File: src/rtl/fft_seq_ctrl.sv
// fft_seq_ctrl: control sequencer for a 16-point radix-2 FFT datapath.
// It drives sample-RAM write addresses during LOAD and butterfly operand addresses, twiddle
// indices and delayed write-back strobes during COMPUTE. During UNLOAD it streams result
// addresses under a ready handshake. It carries no data.
// Build option: define FFT_CTRL_BITREV_EN to bit-reverse the load addresses and read results
// in natural order. Otherwise samples load in natural order and results are read bit-reversed.
module fft_seq_ctrl #(
  parameter int unsigned N_LOG2   = 4,
  parameter int unsigned BFLY_LAT = 2
) (
  input  logic                         clk,
  input  logic                         rst,
  input  logic                         start,
  input  logic                         sample_valid,
  input  logic                         out_ready,
  output logic [1:0]                   state,
  output logic                         busy,
  output logic                         load_we,
  output logic [N_LOG2-1:0]            load_addr,
  output logic                         bfly_go,
  output logic [N_LOG2-1:0]            addr_a,
  output logic [N_LOG2-1:0]            addr_b,
  output logic [N_LOG2-2:0]            tw_idx,
  output logic [$clog2(N_LOG2)-1:0]    stage,
  output logic                         wb_en,
  output logic [N_LOG2-1:0]            wb_addr_a,
  output logic [N_LOG2-1:0]            wb_addr_b,
  output logic                         out_valid,
  output logic [N_LOG2-1:0]            out_addr,
  output logic                         out_last,
  output logic                         done
);

  localparam int unsigned Half   = (1 << N_LOG2) / 2;
  localparam int unsigned StageW = $clog2(N_LOG2);
  localparam int unsigned TwW    = N_LOG2 - 1;
  localparam int unsigned PosW   = $clog2(Half + BFLY_LAT);

  localparam logic [N_LOG2-1:0] CntLast   = '1;
  localparam logic [PosW-1:0]   IssueLast = PosW'(Half - 1);
  localparam logic [PosW-1:0]   PosLast   = PosW'(Half + BFLY_LAT - 1);
  localparam logic [StageW-1:0] StageLast = StageW'(N_LOG2 - 1);

  typedef enum logic [1:0] {
    StIdle    = 2'd0,
    StLoad    = 2'd1,
    StCompute = 2'd2,
    StUnload  = 2'd3
  } state_e;

  state_e              state_q;
  logic [N_LOG2-1:0]   cnt_q;     // sample count in LOAD, result count in UNLOAD
  logic [PosW-1:0]     pos_q;     // cycle within stage: issues first, then drain
  logic [StageW-1:0]   stage_q;
  logic                bfly_go_q;
  logic [N_LOG2-1:0]   addr_a_q;
  logic [N_LOG2-1:0]   addr_b_q;
  logic [TwW-1:0]      tw_idx_q;
  logic                done_q;

  logic [StageW-1:0]   iss_stage;
  logic [PosW-1:0]     iss_k;
  logic [N_LOG2-1:0]   iss_a;
  logic [N_LOG2-1:0]   iss_b;
  logic [TwW-1:0]      iss_tw;

  logic [BFLY_LAT-1:0] wb_go_q;
  logic [N_LOG2-1:0]   wb_a_q [BFLY_LAT];
  logic [N_LOG2-1:0]   wb_b_q [BFLY_LAT];

  function automatic logic [N_LOG2-1:0] calc_addr_a(input int s, input int k);
    int half;
    half = 1 << s;
    return N_LOG2'(((k >> s) << (s + 1)) | (k & (half - 1)));
  endfunction

  function automatic logic [TwW-1:0] calc_tw(input int s, input int k);
    int half;
    half = 1 << s;
    return TwW'((k & (half - 1)) << (N_LOG2 - 1 - s));
  endfunction

  function automatic logic [N_LOG2-1:0] bitrev(input logic [N_LOG2-1:0] v);
    logic [N_LOG2-1:0] r;
    for (int i = 0; i < N_LOG2; i++) r[i] = v[N_LOG2-1-i];
    return r;
  endfunction

  // Coordinates and addresses of the butterfly that would issue in the next cycle.
  always_comb begin
    iss_stage = stage_q;
    iss_k     = pos_q + 1'b1;
    if (state_q != StCompute) begin
      iss_stage = '0;
      iss_k     = '0;
    end else if (pos_q == PosLast) begin
      iss_stage = stage_q + 1'b1;
      iss_k     = '0;
    end
    iss_a  = calc_addr_a(int'(iss_stage), int'(iss_k));
    iss_b  = iss_a + (N_LOG2'(1) << iss_stage);
    iss_tw = calc_tw(int'(iss_stage), int'(iss_k));
  end

  // Main FSM with registered issue strobe, operand addresses and done pulse.
  always_ff @(posedge clk) begin
    if (rst) begin
      state_q   <= StIdle;
      cnt_q     <= '0;
      pos_q     <= '0;
      stage_q   <= '0;
      bfly_go_q <= 1'b0;
      addr_a_q  <= '0;
      addr_b_q  <= '0;
      tw_idx_q  <= '0;
      done_q    <= 1'b0;
    end else begin
      done_q    <= 1'b0;
      bfly_go_q <= 1'b0;
      case (state_q)
        StIdle: begin
          if (start) begin
            state_q <= StLoad;
            cnt_q   <= '0;
          end
        end
        StLoad: begin
          if (sample_valid) begin
            // Wraps to zero on the last sample, ready for UNLOAD later.
            cnt_q <= cnt_q + 1'b1;
            if (cnt_q == CntLast) begin
              state_q   <= StCompute;
              stage_q   <= '0;
              pos_q     <= '0;
              bfly_go_q <= 1'b1;
              addr_a_q  <= iss_a;
              addr_b_q  <= iss_b;
              tw_idx_q  <= iss_tw;
            end
          end
        end
        StCompute: begin
          if (pos_q == PosLast) begin
            pos_q <= '0;
            if (stage_q == StageLast) begin
              state_q <= StUnload;
              stage_q <= '0;
            end else begin
              stage_q   <= stage_q + 1'b1;
              bfly_go_q <= 1'b1;
              addr_a_q  <= iss_a;
              addr_b_q  <= iss_b;
              tw_idx_q  <= iss_tw;
            end
          end else begin
            pos_q <= pos_q + 1'b1;
            // Past the last issue the stage drains so write-backs land before the next stage.
            if (pos_q < IssueLast) begin
              bfly_go_q <= 1'b1;
              addr_a_q  <= iss_a;
              addr_b_q  <= iss_b;
              tw_idx_q  <= iss_tw;
            end
          end
        end
        StUnload: begin
          if (out_ready) begin
            cnt_q <= cnt_q + 1'b1;
            if (cnt_q == CntLast) begin
              state_q <= StIdle;
              done_q  <= 1'b1;
            end
          end
        end
        default: state_q <= StIdle;
      endcase
    end
  end

  // Write-back delay line: a plain BFLY_LAT-deep shift of the issue strobe and addresses.
  always_ff @(posedge clk) begin
    if (rst) begin
      wb_go_q <= '0;
      for (int i = 0; i < BFLY_LAT; i++) begin
        wb_a_q[i] <= '0;
        wb_b_q[i] <= '0;
      end
    end else begin
      wb_go_q[0] <= bfly_go_q;
      wb_a_q[0]  <= addr_a_q;
      wb_b_q[0]  <= addr_b_q;
      for (int i = 1; i < BFLY_LAT; i++) begin
        wb_go_q[i] <= wb_go_q[i-1];
        wb_a_q[i]  <= wb_a_q[i-1];
        wb_b_q[i]  <= wb_b_q[i-1];
      end
    end
  end

  assign state     = state_q;
  assign busy      = (state_q != StIdle);
  assign load_we   = (state_q == StLoad) && sample_valid;
  assign bfly_go   = bfly_go_q;
  assign addr_a    = addr_a_q;
  assign addr_b    = addr_b_q;
  assign tw_idx    = tw_idx_q;
  assign stage     = stage_q;
  assign wb_en     = wb_go_q[BFLY_LAT-1];
  assign wb_addr_a = wb_a_q[BFLY_LAT-1];
  assign wb_addr_b = wb_b_q[BFLY_LAT-1];
  assign out_valid = (state_q == StUnload);
  assign out_last  = (state_q == StUnload) && (cnt_q == CntLast);
  assign done      = done_q;

`ifdef FFT_CTRL_BITREV_EN
  assign load_addr = bitrev(cnt_q);
  assign out_addr  = cnt_q;
`else
  assign load_addr = cnt_q;
  assign out_addr  = bitrev(cnt_q);
`endif

endmodule

File: config.mk
export PLATFORM = ihp-sg13g2
export DESIGN_NAME = fft_seq_ctrl
export DESIGN_NICKNAME = d
export VERILOG_FILES = /design/src/rtl/fft_seq_ctrl.sv
export SDC_FILE = /design/constraint.sdc
export NUM_CORES = 1
export LEC_CHECK = 0
export BUFFER_PORTS_ARGS = -buffer_cell sg13g2_buf_2
export CORE_UTILIZATION = 60
export DETAILED_ROUTE_END_ITERATION = 10
export PLACE_DENSITY = 0.89
export SLEW_MARGIN = 10
export SYNTH_ARGS = -nofsm -noshare
export SYNTH_HDL_FRONTEND = slang
export SYNTH_SLANG_ARGS = --single-unit
File: constraint.sdc
create_clock -name clk -period 2.79 [get_ports clk]
set_input_delay 0.558 -clock clk [delete_from_list [all_inputs] [get_ports clk]]
set_output_delay 0.558 -clock clk [all_outputs]
set_load 0.02 [all_outputs]
File: ihp-sg13g2_excerpts/config.mk
# From ihp-sg13g2/config.mk (excerpt)
# The design's config.mk overrides what is set with ?=.
export DONT_USE_CELLS += \
sg13g2_lgcp_1 \
sg13g2_sighold \
sg13g2_slgcp_1 \
sg13g2_dfrbp_2
export CORE_MARGIN ?= 17.5
export PLACE_DENSITY ?= 0.65
export MIN_ROUTING_LAYER    ?= Metal2
export MAX_ROUTING_LAYER    ?= Metal5
File: ihp-sg13g2_excerpts/tech.lef
# From ihp-sg13g2/lef/sg13g2_tech.lef (excerpt)
LAYER Metal1
  TYPE ROUTING ;
  DIRECTION HORIZONTAL ;
  PITCH 0.42 ;
  WIDTH 0.16 ;
END Metal1
LAYER Metal2
  TYPE ROUTING ;
  DIRECTION VERTICAL ;
  PITCH 0.48 ;
  WIDTH 0.20 ;
END Metal2
LAYER Metal3
  TYPE ROUTING ;
  DIRECTION HORIZONTAL ;
  PITCH 0.42 ;
  WIDTH 0.20 ;
END Metal3
LAYER Metal4
  TYPE ROUTING ;
  DIRECTION VERTICAL ;
  PITCH 0.48 ;
  WIDTH 0.20 ;
END Metal4
LAYER Metal5
  TYPE ROUTING ;
  DIRECTION HORIZONTAL ;
  PITCH 0.42 ;
  WIDTH 0.20 ;
END Metal5
# From ihp-sg13g2/lef/sg13g2_stdcell.lef (excerpt)
SITE CoreSite
  CLASS CORE ;
  SIZE 0.48 BY 3.78 ;
END CoreSite
File: ihp-sg13g2_excerpts/setRC.tcl
# From ihp-sg13g2/setRC.tcl (excerpt)
# kohm/um and pF/um, for estimates until the routed wires are extracted.
set_layer_rc -layer Metal2 -resistance 2.53519E-03 -capacitance 1.69121E-04
set_layer_rc -layer Metal3 -resistance 1.54329E-03 -capacitance 1.82832E-04
set_layer_rc -layer Metal4 -resistance 6.31424E-04 -capacitance 1.66454E-04
set_layer_rc -layer Metal5 -resistance 6.84051E-04 -capacitance 8.57431E-05
set_wire_rc -signal -resistance 2.07259E-03 -capacitance 1.73072E-04
set_wire_rc -clock -resistance 2.48603E-03 -capacitance 1.44812E-04
File: ihp-sg13g2_excerpts/cells.lib
/* Excerpt of the cell library that the flow read, with its values unchanged. It holds, for a
   selection of cell families, the type with the most instances after synthesis (run 1). It also
   covers part of the worst setup path after layout (run 1). Some of that path's arcs have their
   delay table, in full. Other cells, attributes and tables are omitted. */
/* ihp-sg13g2/lib/sg13g2_stdcell_typ_1p20V_25C.lib */
library (sg13g2_stdcell_typ_1p20V_25C) {
  delay_model : table_lookup;
  capacitive_load_unit (1,pf);
  leakage_power_unit : "1pW";
  time_unit : "1ns";
  voltage_unit : "1V";
  nom_temperature : 25;
  nom_voltage : 1.2;
  operating_conditions (sg13g2_stdcell_typ_1p20V_25C) {
    process : 1;
    temperature : 25;
    voltage : 1.2;
  }
  lu_table_template (TIMING_DELAY_7x7ds1) {
    variable_1 : input_net_transition;
    variable_2 : total_output_net_capacitance;
  }
  cell (sg13g2_a21oi_1) {
    area : 9.072;
    cell_leakage_power : 114.477;
    pin (Y) {
      direction : "output";
      function : "!((A1*A2)+B1)";
      max_capacitance : 0.3;
    }
    pin (A1) {
      direction : "input";
      capacitance : 0.00301392;
    }
    pin (A2) {
      direction : "input";
      capacitance : 0.00304949;
    }
    pin (B1) {
      direction : "input";
      capacitance : 0.00287829;
    }
  }
  cell (sg13g2_buf_1) {
    area : 7.2576;
    cell_leakage_power : 110.317;
    pin (X) {
      direction : "output";
      function : "A";
      max_capacitance : 0.3;
    }
    pin (A) {
      direction : "input";
      capacitance : 0.00226339;
    }
  }
  cell (sg13g2_buf_2) {
    area : 9.072;
    pin (X) {
      direction : "output";
      function : "A";
      max_capacitance : 0.6;
      timing () {
        related_pin : "A";
        timing_sense : positive_unate;
        timing_type : combinational;
        cell_rise (TIMING_DELAY_7x7ds1) {
          index_1 ("0.0186, 0.0966, 0.174, 0.3294, 0.6408, 1.263, 2.5074");
          index_2 ("0.001, 0.0468, 0.078, 0.1296, 0.216, 0.36, 0.6");
          values ( \
            "0.0560683, 0.126202, 0.169967, 0.241918, 0.362315, 0.562233, 0.895548", \
            "0.0935084, 0.164723, 0.20844, 0.280341, 0.400506, 0.601202, 0.934418", \
            "0.117733, 0.190429, 0.234213, 0.306203, 0.42641, 0.626761, 0.960431", \
            "0.152792, 0.229717, 0.272788, 0.344359, 0.46425, 0.664215, 0.997503", \
            "0.200937, 0.287749, 0.330368, 0.401223, 0.520785, 0.719891, 1.05289", \
            "0.26609, 0.368462, 0.411913, 0.48229, 0.601108, 0.800279, 1.13212", \
            "0.354724, 0.48041, 0.528316, 0.600564, 0.719995, 0.917843, 1.24889" \
          );
        }
      }
    }
    pin (A) {
      direction : "input";
      capacitance : 0.00261926;
    }
  }
  cell (sg13g2_dfrbpq_1) {
    area : 48.9888;
    cell_leakage_power : 510.516;
    pin (Q) {
      direction : "output";
      function : "IQ";
      max_capacitance : 0.3;
    }
    pin (CLK) {
      direction : "input";
      capacitance : 0.00276968;
    }
    pin (D) {
      direction : "input";
      capacitance : 0.00141962;
    }
    pin (RESET_B) {
      direction : "input";
      capacitance : 0.00508666;
    }
    ff (IQ,IQN) {
      clear : "RESET_B'";
      clocked_on : "CLK";
      next_state : "D";
    }
  }
  cell (sg13g2_nand4_1) {
    area : 10.8864;
    pin (Y) {
      direction : "output";
      function : "!(A*B*C*D)";
      max_capacitance : 0.3;
      timing () {
        related_pin : "C";
        timing_sense : negative_unate;
        timing_type : combinational;
        cell_fall (TIMING_DELAY_7x7ds1) {
          index_1 ("0.0186, 0.0966, 0.174, 0.3294, 0.6408, 1.263, 2.5074");
          index_2 ("0.001, 0.0234, 0.039, 0.0648, 0.108, 0.18, 0.3");
          values ( \
            "0.0791897, 0.257114, 0.379621, 0.581898, 0.920276, 1.48483, 2.42468", \
            "0.10484, 0.287102, 0.410026, 0.612881, 0.951772, 1.51633, 2.45636", \
            "0.122763, 0.31317, 0.436788, 0.639716, 0.978718, 1.5433, 2.48382", \
            "0.149237, 0.359991, 0.487556, 0.692292, 1.03187, 1.59691, 2.53813", \
            "0.184844, 0.43981, 0.57861, 0.793643, 1.13878, 1.70466, 2.64554", \
            "0.231357, 0.56474, 0.728882, 0.968928, 1.3381, 1.91894, 2.86522", \
            "0.305536, 0.750595, 0.96008, 1.24848, 1.67121, 2.30329, 3.28792" \
          );
        }
      }
    }
    pin (A) {
      direction : "input";
      capacitance : 0.00287103;
    }
    pin (B) {
      direction : "input";
      capacitance : 0.00301034;
    }
    pin (C) {
      direction : "input";
      capacitance : 0.00302907;
    }
    pin (D) {
      direction : "input";
      capacitance : 0.00299934;
    }
  }
  cell (sg13g2_nor2b_1) {
    area : 9.072;
    cell_leakage_power : 130.258;
    pin (Y) {
      direction : "output";
      function : "!(A+!B_N)";
      max_capacitance : 0.3;
    }
    pin (A) {
      direction : "input";
      capacitance : 0.00292348;
    }
    pin (B_N) {
      direction : "input";
      capacitance : 0.00226593;
    }
  }
  cell (sg13g2_nor3_1) {
    area : 9.072;
    pin (Y) {
      direction : "output";
      function : "!(A+B+C)";
      max_capacitance : 0.3;
      timing () {
        related_pin : "C";
        timing_sense : negative_unate;
        timing_type : combinational;
        cell_rise (TIMING_DELAY_7x7ds1) {
          index_1 ("0.0186, 0.0966, 0.174, 0.3294, 0.6408, 1.263, 2.5074");
          index_2 ("0.001, 0.0234, 0.039, 0.0648, 0.108, 0.18, 0.3");
          values ( \
            "0.05497, 0.255903, 0.392517, 0.618077, 0.995398, 1.62475, 2.67217", \
            "0.079928, 0.28532, 0.42247, 0.648649, 1.02742, 1.6559, 2.70405", \
            "0.0963977, 0.315647, 0.452484, 0.678887, 1.0568, 1.68655, 2.73439", \
            "0.11943, 0.375461, 0.516709, 0.74326, 1.12112, 1.75048, 2.79877", \
            "0.152682, 0.473243, 0.633798, 0.873176, 1.25466, 1.88333, 2.93113", \
            "0.200094, 0.611651, 0.809913, 1.09075, 1.50509, 2.14683, 3.19143", \
            "0.268871, 0.802406, 1.05985, 1.41127, 1.91209, 2.6306, 3.7215" \
          );
        }
      }
    }
    pin (A) {
      direction : "input";
      capacitance : 0.00301098;
    }
    pin (B) {
      direction : "input";
      capacitance : 0.00302226;
    }
    pin (C) {
      direction : "input";
      capacitance : 0.00289876;
    }
  }
}
Word level (Yosys, flattened, before mapping)
Memories as Yosys holds them, arrays and structs flattened.
Index checks and enable logic that the tools add are counted.
- register bits: 27
- memory bits (writable): 16
- logic and storage cells: 115
- output and inout bits: 38
- memories kept: 2
- latch bits: 0
- memory bits (read-only): 0
- input bits: 5
- divide/modulo/power cells: 0
- add/sub/neg operators: 7
- equality and inequality tests: 16
- $lt $le $gt $ge: 1
- reductions and logical operators: 12
- multipliers: 0
- shifts and indexed selects: 5
- bitwise operators: 8
- mux-type cells: 54
- memories (name ; words ; bits a word ; rd ports ; clocked after Yosys merged registers in ; write ports ; line ; text):
    wb_a_q ; 2 ; 4 ; 2 ; 0 ; 2 ; 68 ; logic [N_LOG2-1:0] wb_a_q [BFLY_LAT];
    wb_b_q ; 2 ; 4 ; 2 ; 0 ; 2 ; 69 ; logic [N_LOG2-1:0] wb_b_q [BFLY_LAT];
- operators by type and width (cell ; number):
    4-bit two-way mux ; 21
    5-bit by 32-bit AND with 32-bit output ; 1
    1-bit by 2-bit << shifter with 32-bit output, first input constant ; 1
    32-bit by 3-bit << shifter with 4-bit output ; 1
    32-bit by 32-bit << shifter with 3-bit output ; 1
    4-bit by 2-bit right shift with 32-bit output ; 1
    32-bit by 2-bit subtractor with 32-bit output, second input constant ; 1
    2-bit two-way mux ; 12
    4-bit one-hot mux with 2 select lines ; 3
    3-bit two-way mux ; 5
    2-bit inequality test, second input constant ; 6
    4-bit one-hot mux with 3 select lines ; 1
    4-bit by 1-bit adder with 4-bit output, second input constant ; 2
    4-bit == test, second input constant ; 2
    1-bit two-way mux ; 8
    2-bit one-hot mux with 4 select lines ; 1
    4-bit AND reduction ; 2
    7-bit AND reduction ; 1
    2-bit == test, second input constant ; 3
    3-bit inequality test, second input constant ; 2
    3-bit one-hot mux with 2 select lines ; 1
    5-bit AND reduction ; 1
    4-bit adder ; 1
    4-bit by 3-bit less-than comparator with 1-bit output, second input constant ; 1
    other kinds (17) ; 24

Depth between registers and ports, before layout
Gate-level depths: netlist (run 1).
- depth in word-level cells: 11
- depth in mapped cells: 7
- depth with buffers taken out: 5

Worst setup path before layout (run 1)
Ideal clock, no wire load.
- path kind: reg2out
- from: register cnt_q[0] (netlist: load_addr[0])
- to: output port out_last
- required time: 2.232 ns
- stages on the path, launching flop included: 3
- arrival: 0.822 ns
- path slack: 1.410 ns
- path buffers: 0
- cell sequence: dfrbpq_1 > nand4_1 > nor3_1
- cells in the longest elaborated chain, start to end: 2
- RTL lines (element ; line ; text):
    start, declared ; 52 ; logic [N_LOG2-1:0] cnt_q;
    start signal, assigned ; 130 ; cnt_q <= cnt_q + 1'b1;
    start signal, assigned ; 168 ; cnt_q <= cnt_q + 1'b1;
    4-bit == test ; 212 ; assign out_last = (state_q == StUnload) && (cnt_q == CntLast);
    1-bit logical AND ; 212 ;
    end, declared ; 30 ; output logic out_last,
No other way between the ends.

Final worst setup path (run 1)
- from: register cnt_q[1] (netlist: load_addr[1])
- to: output port out_last
The elaborated chain is that of the path after synthesis.

Cells and area after synthesis (run 1), for the excerpt's cell types
- instances and area (cell type ; number ; area of all instances (um^2)):
    dfrbpq_1 ; 43 ; 2106.5
    a21oi_1 ; 22 ; 199.6
    nor2b_1 ; 19 ; 172.4
    buf_1 ; 18 ; 130.6
    nor3_1 ; 6 ; 54.4
    nand4_1 ; 4 ; 43.5
    buf_2 ; 1 ; 9.1
    other types (26) ; 121 ; 1251.7
    total ; 234 ; 3967.9

Worst setup path after layout (run 1), arc by arc
Loads are pin plus wire capacitance. Wire resistance can move a delay away from a plain table lookup.
- path kind: reg2out
- launch clock arrival: 0.2214 ns
- arcs (cell type ; arc ; edge in and out ; input wire delay (ns) ; slew at the input (ns) ; load capacitance (pF) ; cell delay (ns)):
    dfrbpq_1 ; CLK->Q ; rise->rise ; 0.0000 ; 0.0424 ; 0.0336 ; 0.2614
    nand4_1 ; C->Y ; rise->fall ; 0.0003 ; 0.1415 ; 0.0219 ; 0.2893
    nor3_1 ; C->Y ; fall->rise ; 0.0003 ; 0.2684 ; 0.0070 ; 0.1753
    buf_2 ; A->X ; rise->rise ; 0.0000 ; 0.1606 ; 0.0219 ; 0.1464
- arrival: 1.0947 ns
- required time: 2.2320 ns
- path slack: 1.1373 ns

==> results of run 1 <==
worst paths after layout:
kind / cells after the start / endpoint / slack (ps)
max: 3 / out_last / 1140
min: 1 / wb_a_q[0][6] / 260
max reg2reg: 6 / tw_idx[0] / 1400
min reg2reg: 1 / wb_a_q[0][6] / 260
final cells by class:
class	instances	area [um2]	share of cell area [%]
Clock inverter	5	27.2	0.581
Sequential cell	43	2110	45.0
Timing Repair Buffer	56	483	10.3
Clock buffer	9	131	2.79
Tie cell	43	312	6.66
Inverter	9	54.4	1.16
Multi-Input combinational cell	157	1570	33.5
cell usage after synthesis (3+ instances only):
cell type        instances
sg13g2_dfrbpq_1         43
sg13g2_a21oi_1          22
sg13g2_nor2b_1          19
sg13g2_buf_1            18
sg13g2_nor2_1           16
sg13g2_nand2_1          15
sg13g2_o21ai_1          13
sg13g2_inv_1             8
sg13g2_mux2_1            8
sg13g2_nand3_1           8
sg13g2_nand2b_1          7
sg13g2_nor3_1            6
sg13g2_nor4_1            6
sg13g2_a22oi_1           5
sg13g2_a21o_1            4
sg13g2_a221oi_1          4
sg13g2_nand4_1           4
sg13g2_xnor2_1           4
sg13g2_buf_4             3
sg13g2_nor2_2            3
where the power goes:
group / switching (mW) / internal, mW
sequential: 0.00148 / 0.835
combinational: 0.0317 / 0.0127
clock: 0.132 / 0.124
registers in the layout, summed over array words and instances (netlist names):
signal and count:
wb_go_q 2, load_addr 4, addr_a 4, done 1, state 2, pos_q 4
bfly_go 1, wb_a_q 8, addr_b 4, wb_b_q 8, tw_idx 3, stage 2
per-layer routing:
layer	up-vias	global-route usage (%)
Metal5	-	0
Metal3	88	9.67
Metal2	818	21.5
Metal1	953	-
Metal4	2	0.210
per-stage QoR:
stage               instance area [um2]  instances  total power, mW  utilization (%)
floorplan                          4270        276            0.877                -
global placement                   4530        308            0.888             70.7
detailed placement                 4530        308            0.889             70.7
CTS                                4680        322             1.14             73.2
global route                       4680        322             1.17             73.2
finish                             4680        322             1.14             73.2
kinds of logic (layout without fill, tap and decap cells):
| kind of cell | count (synthesis) | in the layout | synth area share (%) |
|---|---|---|---|
| simple gates | 96 | 96 | 21.9 |
| compound gates | 49 | 49 | 12.5 |
| flops | 43 | 43 | 53.1 |
| buf+inv | 33 | 79 | 7.18 |
| mux | 8 | 8 | 3.66 |
| xor+xnor | 4 | 4 | 1.46 |
| other cells | 1 | 43 | 0.183 |
worst max-delay path, delay by kind of cell, from the launching register on:
kind          cells  cell delay (ps)
buf+inv           1              150
flops             1              260
simple gates      2              470
==> impl_metrics.toml, run 1 <==
[timing]
worst_pin_slew_ps = 318
report.final.slew_viol_count = 0
post-route-min-period_ps = 1650
fin_worst_skew_ps = 5.87
fmaxAchievable_mhz = 605
finalHoldViolations = 0
grt_setup_unrepaired = "no"
fin_hold_ws_ps = 262
timing.max_slew.rel_slack_pct = 87.3
layout_setup_ws_ps = 1140
finalSetupViolCount = 0
fanout_violations = 0
fin_tns_setup_ps = 0
timing.final.crit_share_pct = 59.2

[logic_synthesis]
synthesis.instances = 234
postSynthAreaPerCell_um2 = 17.0
synth_top_area_cell = "sg13g2_dfrbpq_1"
ys_warn_count = 1
synthesis.area_um2 = 3970
postSynth.topFlopCell = "sg13g2_dfrbpq_1"
ys_seq_elements = 43
synth_sequential_area_ratio_pct = 53.1
yosysUniqueCellTypes = 33
synth_top_cell_area_share_pct = 53.1
top_cells_by_area_synth = "sg13g2_dfrbpq_1 (53%), sg13g2_a21oi_1 (5.0%), sg13g2_nor2b_1 (4.3%)"

[critical_path]
critPathArrivalTime_ps = 1090
worst_setup_path_type = "register to output port"
cp_slowest_cell = "sg13g2_nand4_1"
critPathLaunch = "load_addr[1]"
critical_path_data_required_time_ps = 2230
critical_path.reg2reg.startpoint = "state[1]"
slowest_delay_ps = 290
cp-start-kind = "register"
critical_path_fanout_max = 8
end_kind = "output port"
worstPathCellList = "nand4_1, nor3_1, buf_2"

[pwr]
vdd.ir_drop.worst_v = 0.00411
power.density_cell_area_nw_per_um2 = 243
leakage_power_total_nw = 129

[outcome]
run_status = "finished clean"

[finish]
final_nets = 324
most_frequent_cells_in_the_layout = "sg13g2_dfrbpq_1 (43), sg13g2_tiehi (43), sg13g2_buf_2 (42), sg13g2_a21oi_1 (22), sg13g2_nor2b_1 (19)"
fillerInstances = 302
share_of_layout_cells_above_drive_strength_1_pct = 18.9
syn_to_final_growth_pct = 18.0
antennaDiodeCount = 0

[die]
initial_utilization_pct = 62.0
well_tap_count = 0
num_io_pins = 43
core-area_um2 = 6400
die_y_extent_um = 116
std_cell_rows = 21
die_area_um2 = 13500
die_w_um = 116

[cts]
worstSkewPairLatency_ps = 230
cts_htree_levels = 3
cts_sinks = 43
post_cts.repair.setup_buffers = 0
cts_buffers = 9
cts_repair_resize_count = 0
clock_tree_from_tritoncts = "built"
clkTransAtPathRegs_ps = 40
clock_tree.buffer_depth = 2
post_cts_hold_buffer_count = 0
clock_tree.root_cell = "sg13g2_buf_4"

[route]
metal2_length_um = 4140
drc = 0
drt_pre_antenna_iters = 4
wl_per_cell_um = 22.4
drtIter0Drc = 126
vias_per_cell = 5.78
maxUsedRoutingLayer = "Metal5"
postRouteAntennaNets = 0
wl_metal4_um = 377
metal3WireLength_um = 2690
drt-total-wl_um = 7210
via_count = 1861

[global_routing]
track_usage_pct = 7.44
grt_max_degree = 9
number_of_antenna_violations_at_the_first_check_in_global_routing = 0
first_global_vias = 1706
globalRouteOverflowTotal = 0
grt_first_pass_wirelength_um = 11100

[job]
number_of_violations_of_the_max_capacitance_limit = 0

[placement]
portBuffers = 42
final_weighted_congestion_in_routability_driven_placement = 0.468
dp_slack_ps = 1340
dp_hpwl_um = 5750

[hold_path]
min_from = "wb_a_q[0][2]"
hp-class = "register to register"
(Power assumes the default switching activity.)
==> run 2, diff against run 1 <==
- CORE_UTILIZATION: 60 -> 56
- PLACE_DENSITY: 0.89 -> 0.84
- clock period: 2.79 -> 1.6 ns (I/O delays scaled with it)
==> run 2 against run 1 <==
Effect of this change: cell area up 0.31%; highest routed layer is now Metal4; hold slack worse by 17 ps; global-route usage up 0.073 points; critical endpoint unchanged; via count down 3.5%; clock power up 77%; sequential cell count unchanged; clock skew up 1.1 ps; sequential power up 75%.
==> impl_metrics.toml, run 2 (synthesis gave the netlist of run 1 again) <==
[finish]
final_nets = 326
finish.cell_count_without_fillers = 324
biggestRegsByFlops = "wb_a_q (8), wb_b_q (8)"
share_of_layout_cells_above_drive_strength_1_pct = 18.8
syn_to_final_growth_pct = 18.4
fillerInstances = 313
antennaDiodeCount = 0
most_frequent_cells_in_the_layout = "sg13g2_dfrbpq_1 (43), sg13g2_tiehi (43), sg13g2_buf_2 (42), sg13g2_a21oi_1 (22), sg13g2_nor2b_1 (19)"

[global_routing]
number_of_antenna_violations_at_the_first_check_in_global_routing = 0
globalRouteOverflowTotal = 0
grt_first_pass_wirelength_um = 11800
grt_max_degree = 9
track_usage_pct = 7.52
first_global_vias = 1838

[timing]
grt_setup_unrepaired = "no"
timing.max_slew.rel_slack_pct = 88.7
worst_pin_slew_ps = 283
fanout_violations = 0
post-route-min-period_ps = 1340
timing.final.crit_share_pct = 83.5
finalSetupViolCount = 0
finalHoldViolations = 0
fmaxAchievable_mhz = 749
report.final.slew_viol_count = 0
fin_tns_setup_ps = 0
fin_worst_skew_ps = 6.93

[hold_path]
min_from = "rst"
worstHoldEndpoint = "wb_b_q[0][7]"
hold_path_depth = 2
hp-class = "input port to register"

[critical_path]
worstPathCellList = "nand4_1, nor3_1, buf_2"
critPathArrivalTime_ps = 1020
critical_path_buf_inv_count = 1
critical_path.reg2reg.startpoint = "pos_q[0]"
worst_setup_path_type = "register to output port"
end_kind = "output port"
cp_slowest_cell = "sg13g2_dfrbpq_1"
path_delay_family = "simple AND/OR/NAND/NOR gates"
reg2reg_setup_slack_ps = 320
critical_path_fanout_max = 8
slowest_delay_ps = 260
critical_path_data_required_time_ps = 1280
crit-reg2reg-capture = "addr_a[3]"
r2r.worst_path.cells = 5
cp-start-kind = "register"

[die]
num_io_pins = 43
well_tap_count = 0
std_cell_rows = 21
die_area_um2 = 14200
core-area_um2 = 6630
die_y_extent_um = 119
initial_utilization_pct = 59.9
die_w_um = 119

[cts]
clock_tree.buffer_depth = 2
clock_tree.root_cell = "sg13g2_buf_4"
worstSkewPairLatency_ps = 230
clkTransAtPathRegs_ps = 40
cts_sinks = 43
cts_buffers = 9
cts_htree_levels = 3
post_cts_hold_buffer_count = 0
clock_tree_from_tritoncts = "built"

[pwr]
total_power_mw = 1.99
power.density_cell_area_nw_per_um2 = 423
vdd.ir_drop.worst_v = 0.00210
leakage_power_total_nw = 144

[route]
drc = 0
drt_pre_antenna_iters = 4
drtIter0Drc = 121
drt-total-wl_um = 7180
via_count = 1795
postRouteAntennaNets = 0
wl_per_cell_um = 22.2
vias_per_cell = 5.54

[placement]
final_weighted_congestion_in_routability_driven_placement = 0.458
dp_hpwl_um = 5720
portBuffers = 42
dp_cells = 308

[outcome]
run_status = "finished clean"

[job]
number_of_violations_of_the_max_capacitance_limit = 0
run 2: cell types whose count changed in the layout (fill, tap and decap cells not counted), sizes merged:
cell	before	now
buf	65	67
run 2: layer usage:
| layer | share of wire [%] | GRT usage (%) | wire length, um |
|---|---|---|---|
| Metal2 | 56 | 21.1 | 4030 |
| Metal3 | 40 | 10.2 | 2850 |
| Metal4 | 4.2 | 0.0668 | 303 |
| Metal5 | 0 | 0 | 0 |
run 2: final cells by class:
cell class / count / area [um2] / share of cell area [%]
inverters: 9 / 54.4 / 1.16
tie cells: 43 / 312 / 6.64
multi-input cells: 157 / 1570 / 33.4
clock buffers: 9 / 131 / 2.78
repair buffers: 58 / 497 / 10.6
flip-flops and latches: 43 / 2110 / 44.8
clock inverters: 5 / 27.2 / 0.579
run 2: worst max path at each step:
stage / start / endpoint / slack (ps) / depth (start not counted)
3_3_place_gp: pos_q[0] / addr_b[1] / 370 / 5
3_5_place_dp: pos_q[0] / addr_a[3] / 340 / 5
4_1_cts: load_addr[1] / out_last / 140 / 3
6_report: load_addr[1] / out_last / 260 / 3
2_1_floorplan: load_addr[0] / out_last / 460 / 2
5_1_grt: load_addr[1] / out_last / 120 / 3
run 2: power breakdown:
part | internal, mW | total [mW] | switching (mW)
combinational | 0.0220 | 0.0754 | 0.0534
clock | 0.216 | 0.453 | 0.237
sequential | 1.46 | 1.46 | 0.00416
run 2: what timing repair did:
item	CTS	global route
setup buffers	0	2
endpoints found under the setup margin	0	1
gates resized for setup	0	0
run 2: stage by stage:
step	hold WS (ps)	utilization (%)	instance area, um2	setup WS [ps]
3_5_place_dp	248	68.3	4530	342
3_3_place_gp	247	68.3	4530	370
5_1_grt	218	70.9	4700	117
4_1_cts	229	70.6	4680	139
2_1_floorplan	246	-	4270	458
6_report	245	70.9	4700	264
==> run 3, diff against run 2 <==
- clock period: 1.6 -> 1.35 ns (I/O delays scaled with it)
==> run 3 against run 2 <==
Effect of this change: sequential cell count unchanged; via count is the same; clock skew fell by 4.1 ps; clock power grew 18%; clock-buffer cell count stayed put; register-to-register slack lost 180 ps; largest cell class unchanged.
==> impl_metrics.toml, run 3 (synthesis gave the netlist of run 1 again) <==
[timing]
layout_setup_ws_ps = 91.8
finalSetupViolCount = 0
grt_setup_unrepaired = "yes"
fmaxAchievable_mhz = 795
finalHoldViolations = 0
fin_worst_skew_ps = 2.87
timing.max_slew.rel_slack_pct = 87.0
report.final.slew_viol_count = 0
worst_pin_slew_ps = 325
timing.final.crit_share_pct = 93.2
post-route-min-period_ps = 1260
fanout_violations = 0

[die]
num_io_pins = 43
die_area_um2 = 14200
core-area_um2 = 6630
die_w_um = 119
initial_utilization_pct = 59.9
well_tap_count = 0
std_cell_rows = 21
die_y_extent_um = 119

[route]
via_count = 1795
drc = 0
vias_per_cell = 5.52
drt-total-wl_um = 7150
drt_pre_antenna_iters = 4
postRouteAntennaNets = 0
wl_per_cell_um = 22.0
drtIter0Drc = 177

[critical_path]
critical_path_data_required_time_ps = 1080
critPathLaunch = "load_addr[2]"
critPathCapture = "out_last"
critical_path_fanout_max = 7
critPathArrivalTime_ps = 990
critical_path.reg2reg.startpoint = "state[1]"
r2r.worst_path.cells = 5
reg2reg_setup_slack_ps = 140
worst_setup_path_type = "register to output port"
end_kind = "output port"
crit-reg2reg-capture = "addr_b[3]"
cp-start-kind = "register"

[finish]
syn_to_final_growth_pct = 18.7
layout.cell_area.non_filler_um2 = 4710
final_nets = 327
fillerInstances = 318
final_core_utilization_pct = 71.0
most_frequent_cells_in_the_layout = "sg13g2_buf_2 (44), sg13g2_dfrbpq_1 (43), sg13g2_tiehi (43), sg13g2_a21oi_1 (22), sg13g2_nor2b_1 (19)"
layout_commonest_cell = "sg13g2_buf_2"
biggestRegsByFlops = "wb_a_q (8), wb_b_q (8)"
share_of_layout_cells_above_drive_strength_1_pct = 19.4
finish.cell_count_without_fillers = 325
antennaDiodeCount = 0

[cts]
cts_repair_resize_count = 0
clock_tree.buffer_depth = 2
clkTransAtPathRegs_ps = 40
cts_sinks = 43
worstSkewPairLatency_ps = 230
cts_htree_levels = 3
clock_tree.root_cell = "sg13g2_buf_4"
clock_tree_from_tritoncts = "built"
post_cts_hold_buffer_count = 0
cts_buffers = 9

[global_routing]
grt_first_pass_wirelength_um = 11600
track_usage_pct = 7.51
grt_max_degree = 9
first_global_vias = 1796
globalRouteOverflowTotal = 0
number_of_antenna_violations_at_the_first_check_in_global_routing = 0

[placement]
place_area_um2 = 4540
dp_hpwl_um = 5660
final_weighted_congestion_in_routability_driven_placement = 0.470
dp_slack_ps = 127
dp_cells = 310
portBuffers = 42

[hold_path]
hp-class = "input port to register"

[pwr]
power.density_cell_area_nw_per_um2 = 501
vdd.ir_drop.worst_v = 0.00378
leakage_power_total_nw = 143

[job]
number_of_violations_of_the_max_capacitance_limit = 0

[outcome]
run_status = "finished clean"
## run 3: how the worst min path moves through the flow
| stage | slack [ps] | end | startpoint | cells after the start |
|---|---|---|---|---|
| 3_3_place_gp | 250 | wb_b_q[0][4] | wb_b_q[0][0] | 1 |
| 3_5_place_dp | 250 | wb_b_q[0][5] | wb_b_q[0][1] | 1 |
| 5_1_grt | 200 | wb_a_q[0][4] | rst | 2 |
| 6_report | 210 | wb_b_q[0][7] | rst | 2 |
| 2_1_floorplan | 250 | wb_a_q[0][4] | wb_a_q[0][0] | 1 |
| 4_1_cts | 200 | done | out_ready | 2 |
## run 3: repair_timing
| action | CTS | global route |
|---|---|---|
| hold endpoints to repair | 0 | 0 |
| cloned | 0 | 0 |
| endpoints found under the setup margin | 1 | 1 |
| setup buffers | 1 | 0 |
| pin swaps | 1 | 0 |
## run 3: area by class of cell
class | count | area, um2 | share of cell area, %
Timing Repair Buffer | 59 | 508 | 10.8
Clock inverter | 5 | 27.2 | 0.578
Clock buffer | 9 | 131 | 2.77
Tie cell | 43 | 312 | 6.63
Inverter | 9 | 54.4 | 1.16
Multi-Input combinational cell | 157 | 1570 | 33.3
Sequential cell | 43 | 2110 | 44.7
## run 3: through the flow
stage | TNS [ps] | total power, mW | hold WS (ps)
after floorplan | 0 | 1.81 | 246
after global placement | 0 | 1.84 | 247
after detailed placement | 0 | 1.84 | 248
after CTS | 0 | 2.37 | 205
after global routing | -15.6 | 2.44 | 198
final | 0 | 2.36 | 214
## run 3: critical path, stage by stage (launching register included)
cell,delay [ps]
sg13g2_dfrbpq_1,260
sg13g2_nand4_1,170
sg13g2_nor3_1,180
sg13g2_buf_2,150
## run 3: layer usage
| metal | up-vias | routed length, um | part of all wire, % | GRT usage [%] |
|---|---|---|---|---|
| Metal5 | - | 0 | 0 | 0 |
| Metal4 | 0 | 440 | 6.2 | 0.468 |
| Metal3 | 80 | 2780 | 39 | 10.2 |
| Metal2 | 752 | 3930 | 55 | 20.8 |
| Metal1 | 963 | - | - | - |
## run 3: power breakdown
| part | switching (mW) | internal [mW] |
|---|---|---|
| Clock | 0.279 | 0.256 |
| Combinational | 0.0650 | 0.0264 |
| Sequential | 0.00521 | 1.73 |
| Total | 0.349 | 2.01 |
